`src/rtl/uop_buffer_pkg.sv`:
```
// Shared instruction types for the uop fetch path: word/bundle formats,
// buffer geometry and the load FSM state encoding.
package uop_buffer_pkg;

  localparam int UOP_BUF_SIZE = 16;
  localparam int INSTR_W      = 32;
  localparam int ADDR_W       = $clog2(UOP_BUF_SIZE);
  // One bit wider than the address so a completely full buffer is representable.
  localparam int CNT_W        = ADDR_W + 1;

  localparam logic [INSTR_W-1:0] UOP_NOP = 32'h0000_0000;

  typedef logic [INSTR_W-1:0] instr_word_t;

  // The first word of a pair occupies the upper half of the bundle.
  typedef struct packed {
    instr_word_t first;
    instr_word_t second;
  } instruction_bundle;

  typedef enum logic [1:0] {
    IDLE = 2'd0,
    LOAD = 2'd1,
    DONE = 2'd2
  } load_state_e;

  function automatic instruction_bundle pack_bundle(input instr_word_t first,
                                                    input instr_word_t second);
    instruction_bundle b;
    b.first  = first;
    b.second = second;
    return b;
  endfunction

endpackage

```
`src/rtl/uop_buffer_if.sv`:
```
// Loader stream and fetch read port of the uop buffer, bundled as one interface.
interface uop_buffer_if;
  import uop_buffer_pkg::*;

  logic                    load_start;
  logic                    in_valid;
  logic                    in_ready;
  logic [INSTR_W-1:0]      in_word;
  logic                    in_last;
  logic [ADDR_W-1:0]       uop_addr;
  instruction_bundle       uop;
  logic                    uop_valid;
  logic                    loaded;
  logic [CNT_W-1:0]        num_bundles;
  logic                    overflow;

  modport master (
    output load_start, in_valid, in_word, in_last, uop_addr,
    input  in_ready, uop, uop_valid, loaded, num_bundles, overflow
  );

  modport slave (
    input  load_start, in_valid, in_word, in_last, uop_addr,
    output in_ready, uop, uop_valid, loaded, num_bundles, overflow
  );

endinterface

```
`src/rtl/uop_pack_fsm.sv`:
```
// Load FSM: pairs incoming instruction words into bundles and emits one write
// per bundle at an auto-incrementing, non-wrapping address.
module uop_pack_fsm
  import uop_buffer_pkg::*;
(
  input  logic              clk,
  input  logic              reset,
  input  logic              load_start,
  input  logic              in_valid,
  input  instr_word_t       in_word,
  input  logic              in_last,
  output logic              in_ready,
  output logic              wr_en,
  output logic [ADDR_W-1:0] wr_addr,
  output instruction_bundle wr_data,
  output logic              clr_valid,
  output logic              loaded,
  output logic [CNT_W-1:0]  num_bundles,
  output logic              overflow
);

  load_state_e      state_r, state_s;
  logic             slot_r, slot_s;
  instr_word_t      pending_r, pending_s;
  logic [CNT_W-1:0] wr_ptr_r, wr_ptr_s;
  logic             overflow_r, overflow_s;
  logic             full_s;

  assign full_s = (wr_ptr_r == CNT_W'(UOP_BUF_SIZE));

  // State, packing and pointer registers
  always_ff @(posedge clk) begin
    if (reset) begin
      state_r    <= IDLE;
      slot_r     <= 1'b0;
      pending_r  <= '0;
      wr_ptr_r   <= '0;
      overflow_r <= 1'b0;
    end else begin
      state_r    <= state_s;
      slot_r     <= slot_s;
      pending_r  <= pending_s;
      wr_ptr_r   <= wr_ptr_s;
      overflow_r <= overflow_s;
    end
  end

  // Next-state, bundle assembly and write-port control
  always_comb begin
    state_s    = state_r;
    slot_s     = slot_r;
    pending_s  = pending_r;
    wr_ptr_s   = wr_ptr_r;
    overflow_s = overflow_r;
    in_ready   = 1'b0;
    wr_en      = 1'b0;
    wr_data    = pack_bundle(pending_r, in_word);
    clr_valid  = 1'b0;

    if (load_start) begin
      // A restart wins over any word offered in the same cycle.
      state_s    = LOAD;
      slot_s     = 1'b0;
      wr_ptr_s   = '0;
      overflow_s = 1'b0;
      clr_valid  = 1'b1;
    end else begin
      case (state_r)
        IDLE: begin
          state_s = IDLE;
        end
        LOAD: begin
          in_ready = !full_s;
          if (full_s) begin
            if (in_valid) begin
              overflow_s = 1'b1;
              state_s    = DONE;
            end else begin
              state_s = LOAD;
            end
          end else if (in_valid) begin
            if (!slot_r) begin
              pending_s = in_word;
              slot_s    = 1'b1;
              if (in_last) begin
                // Odd-length program: close the bundle with a NOP right away.
                wr_en    = 1'b1;
                wr_data  = pack_bundle(in_word, UOP_NOP);
                wr_ptr_s = wr_ptr_r + CNT_W'(1);
                state_s  = DONE;
              end else begin
                state_s = LOAD;
              end
            end else begin
              wr_en    = 1'b1;
              wr_data  = pack_bundle(pending_r, in_word);
              wr_ptr_s = wr_ptr_r + CNT_W'(1);
              slot_s   = 1'b0;
              if (in_last) begin
                state_s = DONE;
              end else begin
                state_s = LOAD;
              end
            end
          end else begin
            state_s = LOAD;
          end
        end
        DONE: begin
          state_s = DONE;
        end
        default: begin
          state_s = IDLE;
        end
      endcase
    end
  end

  assign wr_addr     = wr_ptr_r[ADDR_W-1:0];
  assign loaded      = (state_r == DONE);
  assign num_bundles = wr_ptr_r;
  assign overflow    = overflow_r;

endmodule

```
`src/rtl/uop_buffer.sv`:
```
// Uop bundle store: packed loader writes on one side, combinational fetch reads
// with per-entry valid bits on the other.
module uop_buffer
  import uop_buffer_pkg::*;
(
  input logic         clk,
  input logic         reset,
  uop_buffer_if.slave bus
);

  instruction_bundle        mem_r [UOP_BUF_SIZE];
  logic [UOP_BUF_SIZE-1:0]  valid_r;

  logic                     wr_en_s;
  logic [ADDR_W-1:0]        wr_addr_s;
  instruction_bundle        wr_data_s;
  logic                     clr_valid_s;

  uop_pack_fsm u_pack (
    .clk         (clk),
    .reset       (reset),
    .load_start  (bus.load_start),
    .in_valid    (bus.in_valid),
    .in_word     (bus.in_word),
    .in_last     (bus.in_last),
    .in_ready    (bus.in_ready),
    .wr_en       (wr_en_s),
    .wr_addr     (wr_addr_s),
    .wr_data     (wr_data_s),
    .clr_valid   (clr_valid_s),
    .loaded      (bus.loaded),
    .num_bundles (bus.num_bundles),
    .overflow    (bus.overflow)
  );

  // Storage and valid bits; a restart only invalidates, the data stays put
  always_ff @(posedge clk) begin
    if (reset) begin
      valid_r <= '0;
      for (int i = 0; i < UOP_BUF_SIZE; i++) begin
        mem_r[i] <= '0;
      end
    end else if (clr_valid_s) begin
      valid_r <= '0;
    end else if (wr_en_s) begin
      mem_r[wr_addr_s]   <= wr_data_s;
      valid_r[wr_addr_s] <= 1'b1;
    end
  end

  // Read returns pre-write contents; a same-cycle write shows up next cycle.
  assign bus.uop       = mem_r[bus.uop_addr];
  assign bus.uop_valid = valid_r[bus.uop_addr];

endmodule
```
`src/flat_wrapper.sv`:
```
// flat-port wrapper written by rule: the top's interface ports become plain ports
module uop_buffer_flat import uop_buffer_pkg::*;
  (clk, reset, bus_load_start, bus_in_valid, bus_in_word, bus_in_last, bus_uop_addr, bus_in_ready, bus_uop, bus_uop_valid, bus_loaded, bus_num_bundles, bus_overflow);
  uop_buffer_if bus_i ();
  input logic clk;
  input logic reset;
  input wire logic [$bits(bus_i.load_start)-1:0] bus_load_start;
  input wire logic [$bits(bus_i.in_valid)-1:0] bus_in_valid;
  input wire logic [$bits(bus_i.in_word)-1:0] bus_in_word;
  input wire logic [$bits(bus_i.in_last)-1:0] bus_in_last;
  input wire logic [$bits(bus_i.uop_addr)-1:0] bus_uop_addr;
  output wire logic [$bits(bus_i.in_ready)-1:0] bus_in_ready;
  output wire logic [$bits(bus_i.uop)-1:0] bus_uop;
  output wire logic [$bits(bus_i.uop_valid)-1:0] bus_uop_valid;
  output wire logic [$bits(bus_i.loaded)-1:0] bus_loaded;
  output wire logic [$bits(bus_i.num_bundles)-1:0] bus_num_bundles;
  output wire logic [$bits(bus_i.overflow)-1:0] bus_overflow;
  assign bus_i.load_start = bus_load_start;
  assign bus_i.in_valid = bus_in_valid;
  assign bus_i.in_word = bus_in_word;
  assign bus_i.in_last = bus_in_last;
  assign bus_i.uop_addr = bus_uop_addr;
  assign bus_in_ready = bus_i.in_ready;
  assign bus_uop = bus_i.uop;
  assign bus_uop_valid = bus_i.uop_valid;
  assign bus_loaded = bus_i.loaded;
  assign bus_num_bundles = bus_i.num_bundles;
  assign bus_overflow = bus_i.overflow;
  uop_buffer u_core (.clk(clk), .reset(reset), .bus(bus_i));
endmodule
```
`config.mk`:
```
export PLATFORM = asap7
export DESIGN_NAME = uop_buffer_flat
export DESIGN_NICKNAME = d
export VERILOG_FILES = /design/src/rtl/uop_buffer_pkg.sv /design/src/rtl/uop_buffer_if.sv /design/src/rtl/uop_pack_fsm.sv /design/src/rtl/uop_buffer.sv /design/src/flat_wrapper.sv
export SDC_FILE = /design/constraint.sdc
export NUM_CORES = 1
export LEC_CHECK = 0
export ABC_AREA = 1
export BUFFER_PORTS_ARGS = -buffer_cell BUFx2_ASAP7_75t_R
export CAP_MARGIN = 25
export CORE_AREA = 1.5 1.5 40.7 40.9
export CORNER = WC
export CTS_BUF_LIST = BUFx4_ASAP7_75t_R
export DETAILED_ROUTE_END_ITERATION = 12
export DIE_AREA = 0 0 42.2 42.4
export GPL_TIMING_DRIVEN = 0
export PLACE_DENSITY = 0.73
export SLEW_MARGIN = 30
export SYNTH_ARGS = -nofsm -noshare
export SYNTH_HDL_FRONTEND = slang
export SYNTH_HIERARCHICAL = 1
export SYNTH_MINIMUM_KEEP_SIZE = 0
export SYNTH_SLANG_ARGS = --single-unit
```
`constraint.sdc`:
```
# times in ps, capacitances in fF
create_clock -name clk -period 930 [get_ports clk]
set_input_delay 139.5 -clock clk [delete_from_list [all_inputs] [get_ports clk]]
set_output_delay 139.5 -clock clk [all_outputs]
set_load 0.5 [all_outputs]
```
==> results.py, run 1 <==
metrics = {
    "yosys": {
        "synth_top_area_cell": "DFFHQNx1",
        "synthXorXnorAreaFrac_pct": 0.0383,
        "seq_area_frac_synth_pct": 37.6,
        "synth_cell_types": 31,
        "ys_ff_latch": 1081,
        "synth_cells": 6018,
        "syn_nets": 6059,
        "async_reset_ff_share_pct": 0,
        "yosysMostFrequentCell": "OAI21x1",
        "netlist_area_um2": 838,
        "synthTopCellsByCount": "1303 x OAI21x1, 1081 x DFFHQNx1, 693 x AOI21x1",
        "synth_adder_area_share_pct": 0,
        "synth_compound_area_share_pct": 30.5,
        "synth_comb_area_leader": "compound AO/OA/AOI/OAI gates",
        "syn_avg_cell_area_um2": 0.139,
        "synth.area.top_cells": "DFFHQNx1 38%, OAI21x1 18%, NAND3x1 9.8%, AOI21x1 9.6%, NAND2x1 7.2%",
        "synth-simple-area-share_pct": 25.1,
        "synth_ff_type": "DFFHQNx1",
        "synth.top_cell.area_share_pct": 37.6,
        "yosys_warnings": 34,
    },
    "final_layout": {
        "register_area_um2": 315,
        "drive_gt1_share_pct": 24.5,
        "antenna-diode-count": 0,
        "layout.nets": 6428,
        "final_design_area_no_fill_um2": 892,
        "fillers": 8178,
        "multi_input_area_um2": 466,
        "synthToLayoutAreaGrowth_pct": 6.45,
        "layout.cells.non_filler": 6868,
    },
    "clock_tree": {
        "clock_sinks": 1081,
        "tritoncts": "done",
        "clock_latency_ps": 210,
        "cts_buffer_depth": 3,
        "h-tree-depth": 4,
        "cts_made_buffers": 192,
        "clk_pin_slew_ps": 25,
        "cts_root_buf": "BUFx4",
        "cts_resized": 0,
    },
    "die": {
        "rows": 145,
        "die_x_um": 42.2,
        "coreArea_um2": 1530,
        "io_pins": 114,
        "initial_core_util_pct": 54.7,
        "dieArea_um2": 1790,
        "die_y_um": 42.4,
    },
    "timing": {
        "slew_headroom_pct": 38.5,
        "finalSetupTns_ps": 0,
        "max_freq_mhz": 1230,
        "finalHoldViolations": 0,
        "post-route-period-util_pct": 87.7,
        "skew_ps": 14.1,
        "period_needed_ps": 816,
        "tightest_slew_ps": 197,
        "slew_violations": 0,
        "rsz0062_at_grt": "no",
        "setup_viol": 0,
    },
    "placed_design": {
        "gp_congestion": 0.666,
        "io_buffers": 110,
        "placed_area_um2": 857,
        "dp.cells": 6491,
        "hpwl_um": 21000,
    },
    "routing": {
        "drc_errors": 0,
        "drt_iter0_markers": 980,
        "m4WireLength_um": 5860,
        "antenna_left": 0,
        "via_per_inst": 9.30,
        "drt-total-wl_um": 30500,
        "wl_per_cell_um": 4.44,
        "num_vias": 63900,
        "wl_m3_um": 13700,
        "wl_m2_um": 9220,
        "dr.pass1.iters": 5,
    },
    "power": {
        "vdd_drop_max_uv": 1390,
        "pwr-share-seq_pct": 48.6,
        "switching_share_pct": 28.2,
        "p_leak_nw": 10800,
        "p_clk_share_pct": 37.5,
        "p_switching_mw": 0.633,
        "p_per_area_nw_per_um2": 2510,
        "comb_power_share_pct": 13.9,
        "internal_power_mw": 1.60,
    },
    "critical_path": {
        "criticalPathCategory": "input port to output port",
        "critical_path_arrival_ps": 676,
        "cp.required_ps": 791,
        "worstSetupStartpointType": "input port",
        "endpoint_kind": "output port",
        "cp_max_fo": 10,
    },
    "global_routing": {
        "grt_pass1_wl_um": 40200,
        "grt_pass1_vias": 53300,
        "overflow": 0,
        "track_usage_pct": 19.8,
        "grt_max_degree": 17,
    },
    "min_path": {
        "hp-class": "input port to flip-flop",
    },
    "run_status": {
        "outcome": "finished clean",
    },
    "flow_run": {
        "cap_violations": 0,
    },
}
[critical path, cell delays in order]
cell and delay [ps]:
BUFx2 32, INVx1 28, BUFx2 65, BUFx2 98, BUFx2 119, AOI21x1 39, OAI21x1 20, AOI21x1 25
NAND2x1 29, NAND2x1 30, BUFx2 38
[timing repair]
item	4_1_cts	5_1_grt
setup buffers	0	0
endpoints found under the hold margin	35	12
hold buffers	54	11
[layer usage]
layer | track usage [%] | vias to the layer above | part of all wire, %
M7 | 0 | - | 0
M6 | 0.407 | 2 | 0.56
M5 | 6.22 | 96 | 5.0
M4 | 11.9 | 1049 | 19
M3 | 37.8 | 6437 | 45
M2 | 41.4 | 35300 | 30
M1 | - | 20900 | -
[placed cells by master, fill, tap and decap left out]
| cell | Yosys | layout |
|---|---|---|
| BUFx3 | 137 | 137 |
| XOR2x2 | 2 | 2 |
| NAND2x1 | 686 | 686 |
| BUFx2 | 389 | 564 |
| OAI22x1 | 69 | 69 |
| BUFx12f | 2 | 2 |
| OR3x1 | 7 | 7 |
| DFFHQNx1 | 1081 | 1081 |
| NOR2x1 | 209 | 209 |
| INVx3 | 2 | 7 |
| AND2x2 | 208 | 208 |
| AOI21x1 | 693 | 693 |
| OA21x2 | 1 | 1 |
| NAND3x1 | 513 | 513 |
| AND3x1 | 10 | 10 |
| AND2x4 | 1 | 1 |
| NOR3x1 | 1 | 1 |
| AO21x1 | 138 | 138 |
| BUFx4 | 7 | 291 |
| AO22x1 | 3 | 3 |
| NOR2x2 | 31 | 31 |
| AND4x1 | 1 | 1 |
| OAI21x1 | 1303 | 1303 |
| BUFx4f | 42 | 42 |
| INVx1 | 194 | 194 |
| INVx5 | 0 | 1 |
| BUFx5 | 1 | 1 |
| OR2x2 | 256 | 256 |
| AOI211x1 | 1 | 1 |
| INVx2 | 1 | 23 |
| NAND2x2 | 19 | 19 |
| BUFx6f | 10 | 10 |
[stage by stage]
step	utilization, %	hold slack, ps	total power [mW]	setup WS [ps]
2_1_floorplan	-	72.9	1.34	362
6_report	58.2	22.9	2.24	114
3_5_place_dp	55.9	75.2	1.43	127
3_3_place_gp	55.9	74.4	1.43	128
5_1_grt	58.2	0.185	2.28	106
4_1_cts	58.2	0.235	2.22	126
[power by group through the flow]
stage                     Sequential, mW  Clock (mW)  Combinational [mW]
final                               1.09       0.840               0.312
after floorplan                     1.13           0               0.209
after detailed placement            1.13           0               0.299
after global routing                1.09       0.874               0.314
after CTS                           1.09       0.829               0.302
after global placement              1.13           0               0.298
[registers in the layout, summed over array words and instances, names as in the netlist]
name                       flops
u_core/mem_r                1024
u_core/u_pack/pending_r       32
u_core/valid_r                16
u_core/u_pack/num_bundles      5
u_core/u_pack/state_r          2
u_core/u_pack/overflow         1
u_core/u_pack/slot_r           1
[path summary, 6_finish.rpt]
| path | to | start | depth (start not counted) | slack, ps |
|---|---|---|---|---|
| worst max-delay path | bus_uop[33] | bus_uop_addr[0] | 11 | 114 |
| worst min-delay path | u_core/u_pack/pending_r[21] | bus_in_word[21] | 4 | 23 |
| worst max register to register | u_core/mem_r[1][15] | u_core/u_pack/num_bundles[2] | 10 | 226 |
| worst min register to register | u_core/mem_r[2][10] | u_core/mem_r[2][10] | 1 | 75 |
[cell families after synthesis]
logic type             after synthesis
AO/OA/AOI/OAI                     2208
XOR/XNOR                             2
buffers and inverters              785
flip-flops                        1081
AND/OR/NAND/NOR                   1942
[layout make-up]
cell class | instances | share of cell area (%)
flip-flops and latches | 1081 | 35.3
clock inverters | 28 | 0.196
repair buffers | 175 | 1.43
clock buffers | 284 | 3.25
inverters | 197 | 0.974
plain buffers | 588 | 5.39
well taps | 363 | 1.19
multi-input cells | 4152 | 52.3
Power figures use the tool's default switching activity.
==> inputs of run 2 (changes only) <==
CAP_MARGIN = not set   (was 25)
CORE_AREA = 2 2 41.2 41.4   (was 1.5 1.5 40.7 40.9)
DIE_AREA = 0 0 43.2 43.4   (was 0 0 42.2 42.4)
==> results.py, run 2 (synthesis gave the netlist of run 1 again) <==
metrics = {
    "routing": {
        "drt_iter0_markers": 910,
        "dr.pass1.iters": 5,
        "wl_m2_um": 9270,
        "antenna_left": 0,
        "drt-total-wl_um": 30600,
        "num_vias": 64600,
        "wl_per_cell_um": 4.45,
        "wl_m3_um": 13900,
        "m4WireLength_um": 5880,
        "top_layer": "M7",
        "via_per_inst": 9.39,
        "drc_errors": 0,
    },
    "critical_path": {
        "cpMostUsedCell": "BUFx2",
        "cp_max_fo": 10,
        "crit_chain": "BUFx2, INVx1, BUFx2, BUFx2, BUFx2, AOI21x1, OAI21x1, AOI21x1, NAND2x1, NAND2x1, BUFx2",
        "critical_path_arrival_ps": 672,
        "worstSetupStartpointType": "input port",
        "criticalPathCategory": "input port to output port",
        "max_stage_delay_ps": 121,
        "cp_slowest_cell": "BUFx2",
        "endpoint_kind": "output port",
        "cp.required_ps": 791,
    },
    "placed_design": {
        "io_buffers": 110,
        "hpwl_um": 21000,
        "gp_congestion": 0.655,
        "pre_cts_slack_ps": 136,
    },
    "clock_tree": {
        "cts_setup_buffers": 0,
        "cts_buffer_depth": 3,
        "clk_pin_slew_ps": 29,
        "tritoncts": "done",
        "cts_made_buffers": 190,
        "clock_latency_ps": 210,
        "cts_root_buf": "BUFx4",
        "cts_resized": 0,
        "clock_sinks": 1081,
        "h-tree-depth": 4,
        "postCtsHoldBufs": 63,
    },
    "final_layout": {
        "largest_register_ffs": 1024,
        "fillers": 8064,
        "final_cell_mix": "1303 x OAI21x1, 1081 x DFFHQNx1, 693 x AOI21x1, 686 x NAND2x1, 567 x BUFx2",
        "layout_commonest_cell": "OAI21x1",
        "top_register": "u_core/mem_r",
        "reg.largest.list": "u_core/mem_r: 1024 flops, u_core/u_pack/pending_r: 32 flops, u_core/valid_r: 16 flops",
        "layout.nets": 6429,
        "antenna-diode-count": 0,
        "synthToLayoutAreaGrowth_pct": 6.58,
        "drive_gt1_share_pct": 24.7,
    },
    "die": {
        "coreArea_um2": 1530,
        "dieArea_um2": 1870,
        "die_x_um": 43.2,
        "initial_core_util_pct": 54.8,
        "die_y_um": 43.4,
        "io_pins": 114,
        "rows": 145,
    },
    "flow_run": {
        "cap_violations": 0,
    },
    "timing": {
        "tightest_slew_ps": 201,
        "worst_slack_ps": 118,
        "slew_violations": 0,
        "finalHoldViolations": 0,
        "skew_ps": 19.8,
        "post-route-period-util_pct": 87.3,
        "rsz0062_at_grt": "no",
        "slew_headroom_pct": 37.1,
        "finalSetupTns_ps": 0,
        "setup_viol": 0,
        "period_needed_ps": 812,
        "max_freq_mhz": 1230,
    },
    "global_routing": {
        "track_usage_pct": 19.0,
        "overflow": 0,
        "grt_pass1_vias": 53000,
        "grt_max_degree": 17,
        "grt_pass1_wl_um": 40300,
    },
    "power": {
        "p_total_mw": 2.26,
        "vdd_drop_max_uv": 1380,
        "p_per_area_nw_per_um2": 2530,
        "p_leak_nw": 10800,
    },
    "run_status": {
        "outcome": "finished clean",
    },
    "min_path": {
        "hp-class": "input port to flip-flop",
    },
}
[run 2: cell count changes in the layout (fill, tap and decap cells not counted)]
cell / previous run / this run
INVx2: 23 / 20
INVx3: 7 / 5
BUFx2: 564 / 567
INVx4: 0 / 2
BUFx4: 291 / 301
[run 2: final cells by class]
type                            count  area, um2  share of cell area [%]
Inverter                          197       8.69                   0.973
Sequential cell                  1081        315                    35.3
Clock inverter                     25       1.60                   0.180
Timing Repair Buffer              178       13.0                    1.45
Clock buffer                      294       30.0                    3.36
Buffer                            588       48.1                    5.38
Multi-Input combinational cell   4152        466                    52.2
Tap cell                          363       10.6                    1.18
[run 2: worst paths after layout]
| path | cells past startpoint | start | to | slack [ps] |
|---|---|---|---|---|
| min | 4 | bus_in_word[22] | u_core/u_pack/pending_r[22] | 21 |
| min reg2reg | 1 | u_core/mem_r[2][10] | u_core/mem_r[2][10] | 75 |
| max | 11 | bus_uop_addr[0] | bus_uop[33] | 118 |
| max reg2reg | 10 | u_core/u_pack/num_bundles[0] | u_core/mem_r[1][30] | 240 |
[run 2: report_power, final]
| group | internal, mW | switching (mW) | total, mW |
|---|---|---|---|
| Clock | 0.444 | 0.412 | 0.856 |
| Combinational | 0.0828 | 0.223 | 0.313 |
| Sequential | 1.09 | 0.00125 | 1.09 |
[run 2: per-stage QoR]
stage               area, um2  utilization (%)  cells  hold WS [ps]
floorplan                 838                -   6018          72.9
global placement          857             56.0   6491          74.5
detailed placement        857             56.0   6491          75.3
CTS                       893             58.3   6873         0.307
global route              893             58.4   6878         0.146
finish                    893             58.4   6878          21.0
[run 2: critical path: cells and delay by family]
kind / cells / cell delay [ps]
compound gates: 3 / 85
simple gates: 2 / 57
buf+inv: 6 / 375
[run 2: layer usage]
metal  global-route usage, %  vias up
M3                      36.2     6539
M7                         0        -
M2                      40.0    35900
M1                         -    20900
M5                      5.70      105
M4                      11.5     1089
M6                     0.361        4
==> inputs of run 3 (changes only) <==
==> constraint.sdc (replaced) <==
# times in ps, capacitances in fF
create_clock -name clk -period 930 [get_ports clk]
set_input_delay 93 -clock clk [delete_from_list [all_inputs] [get_ports clk]]
set_output_delay 93 -clock clk [all_outputs]
set_load 0.5 [all_outputs]
==> results.py, run 3 (synthesis gave the netlist of run 1 again) <==
metrics = {
    "run_status": {
        "outcome": "finished clean",
    },
    "clock_tree": {
        "clock_sinks": 1081,
        "cts_buffer_depth": 3,
        "cts_setup_buffers": 0,
        "cts_resized": 0,
        "clk_pin_slew_ps": 28,
        "clock_latency_ps": 210,
        "h-tree-depth": 4,
        "postCtsHoldBufs": 137,
        "tritoncts": "done",
        "cts_root_buf": "BUFx4",
        "cts_made_buffers": 190,
    },
    "timing": {
        "slew_violations": 0,
        "tightest_slew_ps": 198,
        "period_needed_ps": 719,
        "setup_viol": 0,
        "finalHoldViolations": 0,
        "finalSetupTns_ps": 0,
        "slew_headroom_pct": 38.2,
        "post-route-period-util_pct": 77.3,
        "max_freq_mhz": 1390,
        "rsz0062_at_grt": "no",
        "skew_ps": 16.8,
    },
    "placed_design": {
        "io_buffers": 110,
        "gp_congestion": 0.655,
        "hpwl_um": 21000,
        "dp.cells": 6491,
    },
    "power": {
        "p_per_area_nw_per_um2": 2510,
        "vdd_drop_max_uv": 1390,
        "p_leak_nw": 11000,
    },
    "routing": {
        "dr.pass1.iters": 6,
        "antenna_left": 0,
        "via_per_inst": 9.28,
        "drt-total-wl_um": 30800,
        "wl_per_cell_um": 4.42,
        "num_vias": 64700,
        "drc_errors": 0,
        "drt_iter0_markers": 997,
    },
    "final_layout": {
        "layout.cells.non_filler": 6968,
        "drive_gt1_share_pct": 25.7,
        "register_area_um2": 315,
        "multi_input_area_um2": 466,
        "largest_register_ffs": 1024,
        "layout.nets": 6519,
        "top_register": "u_core/mem_r",
        "fillers": 8017,
        "antenna-diode-count": 0,
        "reg.largest.list": "u_core/mem_r: 1024 flops, u_core/u_pack/pending_r: 32 flops, u_core/valid_r: 16 flops",
        "synthToLayoutAreaGrowth_pct": 7.36,
        "layout_commonest_cell": "OAI21x1",
        "final_cell_mix": "1303 x OAI21x1, 1081 x DFFHQNx1, 693 x AOI21x1, 686 x NAND2x1, 657 x BUFx2",
    },
    "global_routing": {
        "overflow": 0,
        "grt_pass1_wl_um": 40600,
        "grt_max_degree": 17,
        "track_usage_pct": 19.1,
        "grt_pass1_vias": 53600,
    },
    "critical_path": {
        "cp_max_fo": 10,
        "criticalPathCategory": "input port to output port",
        "cp_slowest_cell": "BUFx2",
        "worstSetupStartpointType": "input port",
        "endpoint_kind": "output port",
        "crit_chain": "BUFx2, INVx1, BUFx2, BUFx2, BUFx2, AOI21x1, OAI21x1, AOI21x1, NAND2x1, NAND2x1, BUFx2",
        "max_stage_delay_ps": 121,
        "cpMostUsedCell": "BUFx2",
        "critical_path_arrival_ps": 626,
        "cp.required_ps": 837,
    },
    "flow_run": {
        "cap_violations": 0,
    },
    "die": {
        "dieArea_um2": 1870,
        "die_y_um": 43.4,
        "rows": 145,
        "coreArea_um2": 1530,
        "die_x_um": 43.2,
        "initial_core_util_pct": 54.8,
        "io_pins": 114,
    },
    "min_path": {
        "hp-class": "input port to flip-flop",
    },
}
[run 3: cell count changes in the layout (fill, tap and decap cells not counted)]
cell | before | now
BUFx2 | 567 | 657
[run 3: worst max-delay path: cells and delay by family]
family	cells	cell delay (ps)
compound gates	3	84
simple gates	2	57
buf+inv	6	376
[run 3: stage by stage]
stage	setup slack, ps	instance area (um2)	power, mW	hold slack, ps	util (%)
2_1_floorplan	372	838	1.34	72.9	-
3_3_place_gp	230	857	1.43	74.5	56.0
3_5_place_dp	229	857	1.43	75.3	56.0
4_1_cts	229	898	2.24	0.124	58.7
5_1_grt	210	900	2.30	-0.159	58.8
6_report	211	900	2.26	21.1	58.8
[run 3: worst paths after layout]
| kind | depth (start not counted) | endpoint | start | slack, ps |
|---|---|---|---|---|
| max | 11 | bus_uop[33] | bus_uop_addr[0] | 211 |
| min | 6 | u_core/mem_r[11][37] | bus_in_word[5] | 21 |
| max reg2reg | 10 | u_core/mem_r[1][30] | u_core/u_pack/num_bundles[0] | 234 |
| min reg2reg | 1 | u_core/mem_r[2][10] | u_core/mem_r[2][10] | 75 |
[run 3: layout make-up]
type	count	share of cell area (%)
Timing Repair Buffer	268	2.17
Clock inverter	25	0.178
Multi-Input combinational cell	4152	51.8
Buffer	588	5.34
Tap cell	363	1.18
Sequential cell	1081	35.0
Inverter	197	0.966
Clock buffer	294	3.33
[run 3: where the power goes]
group	internal (mW)	total (mW)	switching [mW]	leakage, nW
sequential	1.09	1.09	0.00130	2710
clock	0.444	0.856	0.412	506
combinational	0.0865	0.318	0.224	7740
[run 3: routing by layer]
metal  vias to the layer above  global-route usage (%)  wire length (um)
M3                        6534                    36.4             14000
M1                       21100                       -                 -
M7                           -                       0                 0
M4                        1063                    11.5              6000
M2                       35900                    40.2              9230
M6                           0                   0.292               154
M5                         103                    5.72              1450
